File: config.mk
export PLATFORM = asap7
export DESIGN_NAME = controlador_ps2
export DESIGN_NICKNAME = d
export VERILOG_FILES = /design/src/rtl/ps2_pkg.sv /design/src/rtl/fila_eventos_ps2.sv /design/src/rtl/controlador_ps2.sv
export SDC_FILE = /design/constraint.sdc
export NUM_CORES = 1
export LEC_CHECK = 0
export BUFFER_PORTS_ARGS = -buffer_cell BUFx3_ASAP7_75t_R
export CAP_MARGIN = 40
export CORE_MARGIN = 2
export CORE_UTILIZATION = 53
export CORNER = BC
export DETAILED_ROUTE_END_ITERATION = 7
export PLACE_DENSITY_LB_ADDON = 0.25
export SETUP_SLACK_MARGIN = 10.0
export SLEW_MARGIN = 20
export SYNTH_ARGS = -nofsm -noshare
export SYNTH_HDL_FRONTEND = slang
export SYNTH_SLANG_ARGS = --single-unit
File: constraint.sdc
# times in ps, capacitances in fF
create_clock -name clk -period 230 [get_ports clk]
set_input_delay 11.5 -clock clk [delete_from_list [all_inputs] [get_ports clk]]
set_output_delay 11.5 -clock clk [all_outputs]
set_load 5 [all_outputs]
File: src/rtl/ps2_pkg.sv
// Shared constants and types for the PS/2 keyboard frame controller.
package ps2_pkg;

    localparam logic [7:0] PS2_EXT        = 8'hE0;
    localparam logic [7:0] PS2_BRK        = 8'hF0;
    localparam logic [7:0] PS2_PAUSE      = 8'hE1;
    localparam logic [2:0] PS2_PAUSE_SKIP = 3'd7;

    // Event record layout: {extended, break, code[7:0]}.
    localparam int EVT_W = 10;

    typedef enum logic [1:0] {
        ST_IDLE,
        ST_DATA,
        ST_PARITY,
        ST_STOP
    } frame_state_e;

endpackage

File: src/rtl/fila_eventos_ps2.sv
// Synchronous event FIFO; the head entry is read straight from the storage registers.
module fila_eventos_ps2 #(
    parameter int DEPTH = 4,
    parameter int WIDTH = 10
) (
    input  logic             clk,
    input  logic             reset,
    input  logic             push_i,
    input  logic [WIDTH-1:0] data_i,
    input  logic             pop_i,
    output logic [WIDTH-1:0] head_o,
    output logic             full_o,
    output logic             empty_o
);

    localparam int PTR_W = $clog2(DEPTH);
    localparam logic [PTR_W:0] FULL_CNT = DEPTH[PTR_W:0];

    logic [WIDTH-1:0] mem_q [DEPTH];
    logic [PTR_W-1:0] wr_q;
    logic [PTR_W-1:0] rd_q;
    logic [PTR_W:0]   cnt_q;
    logic             do_push;
    logic             do_pop;

    assign full_o  = (cnt_q == FULL_CNT);
    assign empty_o = (cnt_q == '0);
    assign head_o  = mem_q[rd_q];
    assign do_pop  = pop_i && !empty_o;
    // A pop frees the slot in the same edge, so a push into a full queue still lands.
    assign do_push = push_i && (!full_o || do_pop);

    always_ff @(posedge clk) begin
        if (!reset) begin
            wr_q  <= '0;
            rd_q  <= '0;
            cnt_q <= '0;
            for (int i = 0; i < DEPTH; i++) begin
                mem_q[i] <= '0;
            end
        end else begin
            if (do_push) begin
                mem_q[wr_q] <= data_i;
                wr_q        <= wr_q + PTR_W'(1);
            end
            if (do_pop) begin
                rd_q <= rd_q + PTR_W'(1);
            end
            cnt_q <= cnt_q + {{PTR_W{1'b0}}, do_push} - {{PTR_W{1'b0}}, do_pop};
        end
    end

endmodule

File: src/rtl/controlador_ps2.sv
// PS/2 keyboard frame receiver: input synchronizers, 11-bit frame FSM with watchdog,
// E0/F0/E1 prefix folding and an event queue toward the consumer.
module controlador_ps2
    import ps2_pkg::*;
#(
    parameter int TIMEOUT_CYCLES = 5000,
    parameter int FIFO_DEPTH     = 4,
    parameter int SYNC_STAGES    = 2
) (
    input  logic         clk,
    input  logic         reset,
    input  logic         ps2_clk,
    input  logic         ps2_data,
    // evt_valid/evt_ready: the head event moves on a cycle where both are high; while
    // evt_ready is low the head fields and evt_valid hold their values.
    output logic         evt_valid,
    input  logic         evt_ready,
    output logic [7:0]   evt_code,
    output logic         evt_break,
    output logic         evt_extended,
    output logic         frame_err,
    output logic         overflow,
    output logic         busy,
    output frame_state_e dbg_state
);

    localparam int WD_W = $clog2(TIMEOUT_CYCLES + 1);

    logic [SYNC_STAGES-1:0] clk_sync_q;
    logic [SYNC_STAGES-1:0] data_sync_q;
    logic                   clk_hist_q;
    logic                   fall;
    logic                   data_s;

    frame_state_e state_q;
    logic [2:0]   bit_cnt_q;
    logic [7:0]   shift_q;
    logic         parity_q;
    logic [WD_W-1:0] wd_q;
    logic         frame_err_q;
    logic         byte_valid_q;

    logic       ext_q, ext_d;
    logic       brk_q, brk_d;
    logic [2:0] skip_q, skip_d;
    logic       push;
    logic       overflow_q;
    logic       fifo_full;
    logic       fifo_empty;
    logic [EVT_W-1:0] head;

    always_ff @(posedge clk) begin
        if (!reset) begin
            clk_sync_q  <= '1;
            data_sync_q <= '1;
            clk_hist_q  <= 1'b1;
        end else begin
            clk_sync_q  <= {clk_sync_q[SYNC_STAGES-2:0], ps2_clk};
            data_sync_q <= {data_sync_q[SYNC_STAGES-2:0], ps2_data};
            clk_hist_q  <= clk_sync_q[SYNC_STAGES-1];
        end
    end

    assign fall   = clk_hist_q && !clk_sync_q[SYNC_STAGES-1];
    assign data_s = data_sync_q[SYNC_STAGES-1];

    always_ff @(posedge clk) begin
        if (!reset) begin
            state_q      <= ST_IDLE;
            bit_cnt_q    <= '0;
            shift_q      <= '0;
            parity_q     <= 1'b0;
            wd_q         <= '0;
            frame_err_q  <= 1'b0;
            byte_valid_q <= 1'b0;
        end else begin
            frame_err_q  <= 1'b0;
            byte_valid_q <= 1'b0;
            if (state_q == ST_IDLE || fall) begin
                wd_q <= '0;
            end else begin
                wd_q <= wd_q + WD_W'(1);
            end
            if (fall) begin
                unique case (state_q)
                    ST_IDLE: begin
                        if (!data_s) begin
                            state_q   <= ST_DATA;
                            bit_cnt_q <= '0;
                        end
                    end
                    ST_DATA: begin
                        shift_q   <= {data_s, shift_q[7:1]};
                        bit_cnt_q <= bit_cnt_q + 3'd1;
                        if (bit_cnt_q == 3'd7) begin
                            state_q <= ST_PARITY;
                        end
                    end
                    ST_PARITY: begin
                        parity_q <= data_s;
                        state_q  <= ST_STOP;
                    end
                    ST_STOP: begin
                        if (data_s && (^{parity_q, shift_q})) begin
                            byte_valid_q <= 1'b1;
                        end else begin
                            frame_err_q <= 1'b1;
                        end
                        state_q <= ST_IDLE;
                    end
                    default: state_q <= ST_IDLE;
                endcase
            end else if (state_q != ST_IDLE && wd_q == WD_W'(TIMEOUT_CYCLES - 1)) begin
                // Lost clock edge mid-frame: drop it so the next start bit resynchronizes.
                state_q     <= ST_IDLE;
                frame_err_q <= 1'b1;
                wd_q        <= '0;
            end
        end
    end

    always_comb begin
        ext_d  = ext_q;
        brk_d  = brk_q;
        skip_d = skip_q;
        push   = 1'b0;
        if (frame_err_q) begin
            ext_d  = 1'b0;
            brk_d  = 1'b0;
            skip_d = '0;
        end else if (byte_valid_q) begin
            if (skip_q != '0) begin
                skip_d = skip_q - 3'd1;
            end else begin
                unique case (shift_q)
                    PS2_EXT:   ext_d  = 1'b1;
                    PS2_BRK:   brk_d  = 1'b1;
                    PS2_PAUSE: skip_d = PS2_PAUSE_SKIP;
                    8'h00, 8'hFF: begin
                        ext_d = 1'b0;
                        brk_d = 1'b0;
                    end
                    default: begin
                        push  = 1'b1;
                        ext_d = 1'b0;
                        brk_d = 1'b0;
                    end
                endcase
            end
        end
    end

    always_ff @(posedge clk) begin
        if (!reset) begin
            ext_q      <= 1'b0;
            brk_q      <= 1'b0;
            skip_q     <= '0;
            overflow_q <= 1'b0;
        end else begin
            ext_q      <= ext_d;
            brk_q      <= brk_d;
            skip_q     <= skip_d;
            overflow_q <= push && fifo_full && !(evt_ready && evt_valid);
        end
    end

    fila_eventos_ps2 #(
        .DEPTH (FIFO_DEPTH),
        .WIDTH (EVT_W)
    ) u_fila (
        .clk     (clk),
        .reset   (reset),
        .push_i  (push),
        .data_i  ({ext_q, brk_q, shift_q}),
        .pop_i   (evt_ready),
        .head_o  (head),
        .full_o  (fifo_full),
        .empty_o (fifo_empty)
    );

    assign evt_valid    = !fifo_empty;
    assign evt_extended = head[9];
    assign evt_break    = head[8];
    assign evt_code     = head[7:0];
    assign frame_err    = frame_err_q;
    assign overflow     = overflow_q;
    assign busy         = (state_q != ST_IDLE);
    assign dbg_state    = state_q;

endmodule
# Word-level counts from Yosys, hierarchy flattened
# Memories as Yosys holds them, arrays and structs flattened. A register that Yosys moved wholly into a read port is not among the register bits.
# Cells that the tools add are included.
totals:
  reg_bits: 47
  n_memories: 1
  elab_cells: 109
  inputBits: 5
  ramBits: 40
  out_inout_bits: 16
memory_table:
  columns: ["memory", "words", "width", "rd", "rd_clocked_by_memory_dff", "wr", "line_no", "rtl"]
  rows:
  - ["u_fila.mem_q", 4, 10, 1, 1, 4, "fila_eventos_ps2.sv:19", "logic [WIDTH-1:0] mem_q [DEPTH];"]
classes:
  bitwise_logic: 4
  n_addsub: 7
  muxes: 32
  n_eq_ne: 13
  reduce_logical: 35
op_table:
  columns: ["op", "n"]
  rows:
  - ["$mux W13", 3]
  - ["$eq A8 B8 Y1 const B", 4]
  - ["$reduce_and A3 Y1", 5]
  - ["$mux W1", 14]
  - ["$mux W2", 7]
  - ["$add A13 B1 Y13 const B", 1]
  - ["$eq A13 B13 Y1 const B", 1]
  - ["$mux W10", 1]
  - ["$reduce_or A10 Y1", 1]
  - ["$mux W3", 3]
  - ["$reduce_xor A9 Y1", 1]
  - ["$logic_not A8 Y1", 1]
  - ["$pmux W2 S4", 1]
  - ["$reduce_bool A2 Y1", 4]
  - ["$logic_and A1 B1 Y1", 7]
  - ["$eq A3 B3 Y1 const B", 2]
  - ["$ne A3 B3 Y1 const B", 2]
  - ["$pmux W3 S2", 1]
  - ["$reduce_and A2 Y1", 3]
  - ["$reduce_or A2 Y1", 3]
  - ["$reduce_or A5 Y1", 1]
  - ["$add A2 B1 Y2 const B", 2]
  - ["$eq A2 B2 Y1 const B", 2]
  - ["$logic_not A1 Y1", 4]
  - ["other kinds (12)", 17]

# Logic depth before layout (Yosys ltp)
# Gate-level depths: netlist (run 1).
logic_depth:
  word_depth: 12
  ltp_mapped: 8

# Modules after synthesis
# From an unflattened synthesis (run 1), not the netlist that was laid out.
unflattened:
  hier_cells: 509
  hier_area_um2: 64.619
modules_own_cells:
  columns: ["module", "n_inst", "area_per_inst_um2", "cells_per_inst"]
  rows:
  - ["fila_eventos_ps2", 1, 36.494, 296]
  - ["controlador_ps2", 1, 28.125, 213]

# Worst setup path after synthesis (run 1)
# Ideal clock, no wire load.
synth_timing:
  path_type: "reg-to-reg"
  start: "register shift_q[7]"
  end: "memory u_fila.mem_q[3][3]"
  path_stages_with_launch: 9
  required_ps: 214.8
  n_path_buf: 2
  arrival_ps: 203.9
  setup_ps: 15.2
  slack_ps: 10.9
  path_cell_list: "DFFHQNx1 -> BUFx6f -> NOR3x2 -> OA21x2 -> OR4x1 -> OR4x1 -> BUFx6f -> NAND2x1 -> OA211x2"
synth_rtl:
  columns: ["element", "line_no", "rtl"]
  rows:
  - ["from (decl)", "controlador_ps2.sv:37", "logic [7:0] shift_q;"]
  - ["from (signal assigned)", "controlador_ps2.sv:93", "shift_q <= {data_s, shift_q[7:1]};"]
  - ["to (decl)", "fila_eventos_ps2.sv:19", null]

==> impl_metrics.py, run 1 <==
metrics = {
    "route": {
        "drtIter0Drc": 127,
        "wl_um": 1150,
        "drt-wirelength-per-cell_um": 1.88,
        "routed_via_density": 7.00,
        "drc": 0,
        "vias": 4283,
        "ant_nets": 0,
        "first_pass_iters": 4,
    },
    "cts": {
        "root_buffer": "BUFx4",
        "cts_buffer_depth": 2,
        "h-tree-depth": 3,
        "cts_made_buffers": 9,
        "insertion_delay_ps": 50,
        "cts_tree": "built",
        "clkTransAtPathRegs_ps": 21,
        "cts_sinks": 89,
    },
    "min_path": {
        "hold_depth": 5,
        "hold_class": "input port to register",
    },
    "yosys": {
        "syn_area_sq_um": 62.9,
        "synth_warnings": 1,
        "netlist_instances": 480,
        "ys_ff_latch": 89,
        "yosysTopAreaCellShare": 0.413,
        "seq_area_frac_synth": 0.413,
        "synthTopCellsByArea": "DFFHQNx1 (41%), NAND2x1 (7.0%), OA211x2 (6.5%)",
        "synth_area_per_cell_sq_um": 0.131,
        "syn_nets": 485,
        "synth_cell_types": 33,
        "synth_area_leader_cell": "DFFHQNx1",
    },
    "floorplanning": {
        "start_util": 0.553,
        "coreArea_sq_um": 114,
        "num_rows": 39,
        "die_area_sq_um": 222,
        "die_w_um": 14.9,
        "ioPinCount": 21,
        "chipHeight_um": 14.9,
    },
    "grt": {
        "grt_pass1_wl_um": 1750,
        "grt_pass1_vias": 3756,
        "grt_start_max_net_pins": 41,
        "busiest_layer": "M2",
        "grtUsagem2": 0.128,
        "overflow": 0,
        "grt_usage": 0.0579,
        "gr-usage-m4": 0.0141,
        "use_m3": 0.121,
    },
    "final_layout": {
        "mostFrequentLayoutCells": "DFFHQNx1 (84), INVx1 (53), NAND2x1 (49)",
        "multi_input_area_sq_um": 32.3,
        "register_area_sq_um": 26.0,
        "final_util": 0.627,
        "final_area_sq_um": 71.3,
        "layout.nets": 534,
        "fill_cells": 578,
        "layoutNonFillerInstCount": 612,
        "final_common_cell": "DFFHQNx1",
        "antenna_cells": 0,
        "syn_to_final_growth_pct": 13.4,
        "drive_gt1_frac": 0.333,
    },
    "critical_path": {
        "crit_required_ps": 273,
        "regToRegSetupSlack_ps": 4,
        "cp-end-kind": "register",
        "worst-setup-path-type": "register to register",
        "cp_max_fo": 5,
        "worst-r2r-cell-count": 7,
        "worstSetupStartpointType": "register",
        "crit_arrival_ps": 268,
    },
    "sta": {
        "setup_viol": 0,
        "holdWs_ps": 8.68,
        "fin_crit_ps": 226,
        "skew_ps": 3.98,
        "hold_viol": 0,
        "clock.fmax_mhz": 4430,
        "timing.final.crit_share": 0.981,
        "tns_ps": 0,
        "slew_viol_final": 0,
        "worst_pin_slew_ps": 113,
        "maxSlewHeadroom": 0.647,
        "rsz0062_at_grt": "true",
        "setup_slack_ps": 4.28,
    },
    "placed_design": {
        "dp_slack_ps": 2.19,
        "gp_congestion": 0.534,
        "dp_cells": 575,
        "hpwl_um": 767,
        "port_buffers": 20,
        "place_area_sq_um": 66.8,
    },
    "pwr": {
        "p_per_area_nw_per_um2": 15000,
        "p_total_mw": 1.07,
        "p_leak_nw": 49.4,
        "irDropWorstVdd_mv": 9.18,
    },
    "run_status": {
        "outcome": "finished, final reports clean",
    },
    "job": {
        "drv_cap": 0,
    },
}
[worst paths after layout]
kind	start	to
hold / removal	ps2_clk	clk_sync_q[0]$_SDFF_PN1_
setup reg to reg	shift_q[4]$_SDFFE_PN0P_	u_fila.mem_q[3][2]$_DFFE_PP_
setup / recovery	shift_q[4]$_SDFFE_PN0P_	u_fila.mem_q[3][2]$_DFFE_PP_
hold reg to reg	data_sync_q[0]$_SDFF_PN1_	data_sync_q[1]$_SDFF_PN1_
[critical path: stages, from the launching register on]
cell and delay (ps):
DFFHQNx2 53, XOR2x2 29, AND3x1 13, OR4x1 32, OR4x1 37, BUFx3 23, NAND2x1 10, OA211x2 20
[power breakdown]
part | total [mW] | switching (mW) | leakage [nW] | internal (mW)
clock network | 0.462 | 0.214 | 2.05 | 0.248
registers | 0.582 | 0.00135 | 14.8 | 0.580
logic | 0.0282 | 0.0166 | 32.6 | 0.0116
[cells in the mapped netlist (all sizes together)]
cell type / n
AND2: 19
AND3: 20
AND4: 8
AND5: 5
AO21: 26
AO32: 2
AOI221: 2
BUF: 30
DFFHQN: 89
INV: 54
NAND2: 51
NAND3: 2
NOR2: 19
NOR3: 2
OA21: 6
OA211: 35
OAI21: 34
OR2: 8
OR3: 42
OR4: 11
OR5: 1
XNOR2: 11
XOR2: 3
[logic make-up after synthesis]
family / share of synthesized area
AND/OR/NAND/NOR: 0.286
AO/OA/AOI/OAI: 0.184
flip-flops: 0.413
buffers and inverters: 0.0809
XOR/XNOR: 0.0359
[final cells by class]
| type | instances | share of cell area |
|---|---|---|
| clock inverters | 4 | 0.00450 |
| clock buffers | 12 | 0.0284 |
| well taps | 78 | 0.0319 |
| multi-input cells | 309 | 0.453 |
| flip-flops and latches | 89 | 0.365 |
| repair buffers | 66 | 0.0835 |
| inverters | 54 | 0.0333 |
[registers in the layout, summed over array words and instances (netlist names), 2 cells and up, named ones only]
signal / cells
clk_sync_q: 2
u_fila.wr_q: 2
bit_cnt_q: 3
u_fila.mem_q: 40
dbg_state: 2
shift_q: 8
u_fila.cnt_q: 3
data_sync_q: 2
skip_q: 3
u_fila.rd_q: 2
wd_q: 13
[layer usage]
| metal | wire length, um | part of all wire | vias up |
|---|---|---|---|
| M7 | 0 | 0 | - |
| M6 | 0 | 0 | 0 |
| M5 | 20 | 0.017 | 0 |
| M4 | 82 | 0.071 | 20 |
| M3 | 599 | 0.52 | 187 |
| M2 | 448 | 0.39 | 2344 |
| M1 | - | - | 1732 |
[timing repair]
action	4_1_cts	5_1_grt
resized for setup	4	7
cloned	1	5
endpoints found under the hold margin	12	0
hold buffers	11	0
pin swaps	3	18
setup buffers	2	2
endpoints found under the setup margin	41	46
(Power assumes the default switching activity.)
==> run 2, diff against run 1 <==
--- a/config.mk
+++ b/config.mk
@@ -12,7 +12,7 @@
 export CORNER = BC
 export DETAILED_ROUTE_END_ITERATION = 7
 export PLACE_DENSITY_LB_ADDON = 0.25
-export SETUP_SLACK_MARGIN = 10.0
+export SETUP_SLACK_MARGIN = 2.0
 export SLEW_MARGIN = 20
 export SYNTH_ARGS = -nofsm -noshare
 export SYNTH_HDL_FRONTEND = slang
==> run 2 against run 1 <==
Net effect:
- register-to-register slack about the same
- utilization down 0.46 points
- via count down 1.6%
- clock power about the same
- critical path depth unchanged
- combinational power about the same
- power down 0.18%
- setup slack better by 0.40 ps
- sequential power about the same
- fmax up 0.18%
- first-iteration DRC count down 7.1%
- die area unchanged
- highest routed layer unchanged
==> impl_metrics.py, run 2 (same netlist as run 1, synthesis figures left out) <==
metrics = {
    "run_status": {
        "outcome": "finished, final reports clean",
    },
    "grt": {
        "overflow": 0,
        "grt_pass1_wl_um": 1730,
        "grt_pass1_vias": 3745,
        "grt_start_max_net_pins": 41,
        "grt_usage": 0.0572,
    },
    "floorplanning": {
        "num_rows": 39,
        "chipHeight_um": 14.9,
        "die_w_um": 14.9,
        "start_util": 0.553,
        "ioPinCount": 21,
        "coreArea_sq_um": 114,
        "die_area_sq_um": 222,
    },
    "sta": {
        "worst_pin_slew_ps": 111,
        "clock.fmax_mhz": 4440,
        "slew_viol_final": 0,
        "skew_ps": 5.19,
        "maxSlewHeadroom": 0.652,
        "rsz0062_at_grt": "true",
        "hold_viol": 0,
        "timing.final.crit_share": 0.980,
        "setup_viol": 0,
        "fin_crit_ps": 225,
    },
    "pwr": {
        "p_seq_frac": 0.544,
        "p_per_area_nw_per_um2": 15100,
        "p_total_mw": 1.07,
        "swShare": 0.215,
        "power.share.clock": 0.430,
        "p_leak_nw": 48.7,
        "comb_power_share": 0.026,
        "internal_power_uw": 840,
        "switchingPower_uw": 230,
        "irDropWorstVdd_mv": 9.11,
    },
    "placed_design": {
        "dp_cells": 575,
        "gp_congestion": 0.534,
        "port_buffers": 20,
        "hpwl_um": 767,
    },
    "min_path": {
        "min_from": "ps2_clk",
        "min_to": "clk_sync_q[0]$_SDFF_PN1_",
        "hold_class": "input port to register",
        "hold_depth": 5,
    },
    "route": {
        "vias": 4214,
        "first_pass_iters": 4,
        "wl_um": 1110,
        "drc": 0,
        "ant_nets": 0,
        "drtIter0Drc": 118,
        "routed_via_density": 6.92,
        "drt-wirelength-per-cell_um": 1.83,
    },
    "final_layout": {
        "largest_reg_flops": 40,
        "final_common_cell": "DFFHQNx1",
        "layout.nets": 531,
        "drive_gt1_frac": 0.322,
        "top_regs": "u_fila.mem_q x40, wd_q x13, shift_q x8",
        "fill_cells": 588,
        "antenna_cells": 0,
        "regMostFlops": "u_fila.mem_q",
        "layoutNonFillerInstCount": 609,
        "mostFrequentLayoutCells": "DFFHQNx1 (85), INVx1 (54), NAND2x1 (50)",
        "syn_to_final_growth_pct": 12.5,
    },
    "job": {
        "drv_cap": 0,
    },
    "cts": {
        "cts_buffer_depth": 2,
        "clkTransAtPathRegs_ps": 21,
        "h-tree-depth": 3,
        "cts_made_buffers": 9,
        "cts_tree": "built",
        "root_buffer": "BUFx4",
        "cts_sinks": 89,
        "insertion_delay_ps": 50,
    },
    "critical_path": {
        "regToRegSetupSlack_ps": 5,
        "cp_max_fo": 11,
        "crit_arrival_ps": 266,
        "crit_required_ps": 271,
        "rr_startpoint": "shift_q[6]$_SDFFE_PN0P_",
        "worst-setup-path-type": "register to register",
        "cp-end-kind": "register",
        "worst-r2r-cell-count": 7,
        "worstSetupStartpointType": "register",
        "reg2reg_to": "u_fila.mem_q[3][6]$_DFFE_PP_",
    },
}
-- run 2: how the worst max path moves through the flow --
stage          slack (ps)               startpoint  depth (start not counted)                               end
5_1_grt              -0.2  shift_q[6]$_SDFFE_PN0P_                          8  u_fila.mem_q[2][9]$_SDFFCE_PN0P_
4_1_cts                 4  shift_q[5]$_SDFFE_PN0P_                          8  u_fila.mem_q[0][8]$_SDFFCE_PN0P_
6_report                5  shift_q[6]$_SDFFE_PN0P_                          7      u_fila.mem_q[3][6]$_DFFE_PP_
3_3_place_gp            5  shift_q[6]$_SDFFE_PN0P_                          8  u_fila.mem_q[2][4]$_SDFFCE_PN0P_
2_1_floorplan          11  shift_q[7]$_SDFFE_PN0P_                          8      u_fila.mem_q[3][3]$_DFFE_PP_
3_5_place_dp            2  shift_q[6]$_SDFFE_PN0P_                          8  u_fila.mem_q[2][4]$_SDFFCE_PN0P_
-- run 2: area by class of cell --
type	count	area (sq um)	share of cell area
Clock buffer	12	2.03	0.0286
Clock inverter	4	0.321	0.00453
Inverter	54	2.36	0.0334
Multi-Input combinational cell	309	32.1	0.453
Sequential cell	89	26.0	0.368
Tap cell	78	2.27	0.0322
Timing Repair Buffer	63	5.69	0.0804
-- run 2: timing repair --
item	in CTS	in global routing
endpoints found under the hold margin	12	0
pin swaps	0	4
hold buffers	11	0
setup buffers	0	3
setup endpoints to repair	10	32
resized for setup	2	4
cloned	0	4
-- run 2: critical path, cell delays in order, from the launching register on --
cell and delay [ps]:
DFFHQNx2 56, AND3x1 21, OA21x2 19, OR4x1 32, OR4x1 34, BUFx6f 20
NAND2x1 10, OA211x2 20
-- run 2: metal layers --
layer  track usage  up-vias  wire, um
M1               -     1726         -
M2           0.127     2304       448
M3           0.119      164       574
M4          0.0141       20        71
M5          0.0168        0        19
M6               0        0         0
M7               0        -         0
-- run 2: stage by stage --
step | instance area [sq um] | util | setup slack, ps | setup TNS [ps] | hold slack (ps)
2_1_floorplan | 62.9 | - | 10.9 | 0 | 16.1
4_1_cts | 70.0 | 0.616 | 4.32 | 0 | 8.52
3_3_place_gp | 66.8 | 0.588 | 5.33 | 0 | 26.9
3_5_place_dp | 66.8 | 0.588 | 2.19 | 0 | 26.9
6_report | 70.7 | 0.622 | 4.68 | 0 | 9.36
5_1_grt | 70.7 | 0.622 | -0.159 | -0.159 | 8.14
-- run 2: power groups by stage --
stage                     combinational, mW  sequential, mW  clock [mW]
final                                0.0279           0.582       0.461
after CTS                            0.0274           0.582       0.463
after floorplan                      0.0187           0.605           0
after detailed placement             0.0233           0.606           0
after global routing                 0.0290           0.582       0.481
after global placement               0.0230           0.606           0
==> run 3, diff against run 2 <==
--- a/config.mk
+++ b/config.mk
@@ -5,12 +5,12 @@
 export SDC_FILE = /design/constraint.sdc
 export NUM_CORES = 1
 export LEC_CHECK = 0
-export BUFFER_PORTS_ARGS = -buffer_cell BUFx3_ASAP7_75t_R
 export CAP_MARGIN = 40
 export CORE_MARGIN = 2
 export CORE_UTILIZATION = 53
 export CORNER = BC
 export DETAILED_ROUTE_END_ITERATION = 7
+export DONT_BUFFER_PORTS = 1
 export PLACE_DENSITY_LB_ADDON = 0.25
 export SETUP_SLACK_MARGIN = 2.0
 export SLEW_MARGIN = 20
==> run 3 against run 2 <==
Net effect:
- critical endpoint is now u_fila.mem_q[2][1]$_SDFFCE_PN0P_
- hold slack worse by 7.6 ps
- cell count down 4.1%
- routed wire length down 5.9%
- largest power group unchanged
- power down 9.2%
- highest routed layer unchanged
- sequential share of layout area up 1.4 points
- critical path depth up 1
- critical path type unchanged
- clock-buffer cell count down 2
- setup slack better by 2.8 ps
- largest cell class unchanged
==> impl_metrics.py, run 3 (same netlist as run 1, synthesis figures left out) <==
metrics = {
    "critical_path": {
        "cp-end-kind": "register",
        "cp_max_fo": 6,
        "worstSetupStartpointType": "register",
        "regToRegSetupSlack_ps": 7,
        "path_buf_inv": 2,
        "crit_arrival_ps": 263,
        "crit_chain": "BUFx3, OR4x1, OR2x2, AND4x2, NAND2x2, OR4x1, BUFx3, OAI21x1",
        "crit_slowest_cell": "DFFHQNx2",
        "crit_required_ps": 270,
        "worst-setup-path-type": "register to register",
        "rr_startpoint": "shift_q[4]$_SDFFE_PN0P_",
        "reg2reg_to": "u_fila.mem_q[2][1]$_SDFFCE_PN0P_",
        "crit_path_max_incr_delay_ps": 51,
        "crit_family": "simple AND/OR/NAND/NOR gates",
        "worst-r2r-cell-count": 8,
    },
    "route": {
        "vias": 4040,
        "m3_wirelength_um": 511,
        "drt-wirelength-per-cell_um": 1.79,
        "wl_um": 1050,
        "wl_m2_um": 433,
        "drc": 0,
        "ant_nets": 0,
        "routed_via_density": 6.92,
        "first_pass_iters": 4,
        "dr_wl_m4_um": 71,
        "drtIter0Drc": 131,
    },
    "sta": {
        "skew_ps": 3.58,
        "rsz0062_at_grt": "false",
        "worst_pin_slew_ps": 116,
        "slew_viol_final": 0,
        "tns_ps": 0,
        "fin_crit_ps": 223,
        "hold_viol": 0,
        "holdWs_ps": 1.74,
        "clock.fmax_mhz": 4490,
        "timing.final.crit_share": 0.968,
        "setup_viol": 0,
        "maxSlewHeadroom": 0.638,
    },
    "cts": {
        "cts_sinks": 89,
        "cts_buffer_depth": 2,
        "h-tree-depth": 3,
        "insertion_delay_ps": 49,
        "cts_tree": "built",
        "root_buffer": "BUFx4",
        "cts_made_buffers": 9,
        "clkTransAtPathRegs_ps": 21,
    },
    "final_layout": {
        "mostFrequentLayoutCells": "DFFHQNx1 (83), INVx1 (54), NAND2x1 (50)",
        "final_common_cell": "DFFHQNx1",
        "largest_reg_flops": 40,
        "drive_gt1_frac": 0.296,
        "syn_to_final_growth_pct": 8.51,
        "antenna_cells": 0,
        "layoutNonFillerInstCount": 584,
        "regMostFlops": "u_fila.mem_q",
        "layout.nets": 506,
        "top_regs": "u_fila.mem_q x40, wd_q x13, shift_q x8",
        "final_util": 0.600,
    },
    "floorplanning": {
        "ioPinCount": 21,
        "chipHeight_um": 14.9,
        "start_util": 0.553,
        "num_rows": 39,
        "die_w_um": 14.9,
        "die_area_sq_um": 222,
        "coreArea_sq_um": 114,
    },
    "job": {
        "drv_cap": 0,
    },
    "pwr": {
        "p_leak_nw": 45.6,
        "p_per_area_nw_per_um2": 14200,
        "irDropWorstVdd_mv": 7.52,
        "p_total_uw": 972,
    },
    "grt": {
        "grt_pass1_vias": 3812,
        "overflow": 0,
        "grt_pass1_wl_um": 1710,
        "grt_usage": 0.0569,
        "grt_start_max_net_pins": 41,
    },
    "min_path": {
        "hold_depth": 2,
        "min_from": "reset",
        "hold_class": "input port to register",
        "min_to": "clk_sync_q[1]$_SDFF_PN1_",
    },
    "placed_design": {
        "port_buffers": 0,
        "hpwl_um": 734,
        "gp_congestion": 0.543,
        "dp_cells": 554,
    },
    "run_status": {
        "outcome": "finished, final reports clean",
    },
}
==> run 3: repair_timing <==
item,CTS,global route
setup buffers,0,2
gates resized for setup,1,6
gates cloned,0,1
hold buffers,11,0
endpoints found under the hold margin,57,0
setup endpoints to repair,10,40
pin swaps,0,2
==> run 3: how the worst max path moves through the flow <==
stage | startpoint | endpoint | slack, ps | cells past startpoint
2_1_floorplan | shift_q[7]$_SDFFE_PN0P_ | u_fila.mem_q[3][3]$_DFFE_PP_ | 11 | 8
3_3_place_gp | shift_q[6]$_SDFFE_PN0P_ | u_fila.mem_q[3][6]$_DFFE_PP_ | 8 | 7
3_5_place_dp | shift_q[6]$_SDFFE_PN0P_ | u_fila.mem_q[3][7]$_DFFE_PP_ | 3 | 7
4_1_cts | shift_q[4]$_SDFFE_PN0P_ | u_fila.mem_q[2][8]$_SDFFCE_PN0P_ | 4 | 8
5_1_grt | shift_q[0]$_SDFFE_PN0P_ | u_fila.mem_q[2][7]$_SDFFCE_PN0P_ | 2 | 7
6_report | shift_q[4]$_SDFFE_PN0P_ | u_fila.mem_q[2][1]$_SDFFCE_PN0P_ | 7 | 8
==> run 3: cell type report <==
type / count / area [sq um]
Clock buffer: 10 / 1.15
Clock inverter: 6 / 0.991
Fill cell: 593 / 45.5
Inverter: 54 / 2.36
Multi-Input combinational cell: 307 / 31.8
Sequential cell: 89 / 26.0
Tap cell: 78 / 2.27
Timing Repair Buffer: 40 / 3.57
==> run 3: metal layers <==
| layer | up-vias | global-route usage | share of wire |
|---|---|---|---|
| M1 | 1669 | - | - |
| M2 | 2174 | 0.124 | 0.41 |
| M3 | 166 | 0.115 | 0.49 |
| M4 | 31 | 0.0162 | 0.068 |
| M5 | 0 | 0.0209 | 0.029 |
| M6 | 0 | 0 | 0 |
| M7 | - | 0 | 0 |
==> run 3: metrics by stage <==
stage | worst slack, ps | area [sq um]
floorplan | 10.9 | 62.9
global placement | 7.62 | 64.9
detailed placement | 3.37 | 64.9
CTS | 4.13 | 67.9
global route | 1.77 | 68.2
finish | 7.45 | 68.2
==> run 3: report_power, final <==
| group | switching (mW) | leakage, nW | total [mW] | internal, mW |
|---|---|---|---|---|
| clock network | 0.223 | 1.36 | 0.366 | 0.144 |
| registers | 0.00145 | 14.8 | 0.582 | 0.580 |
| logic | 0.0149 | 29.5 | 0.0238 | 0.00890 |
| total | 0.239 | 45.6 | 0.972 | 0.733 |
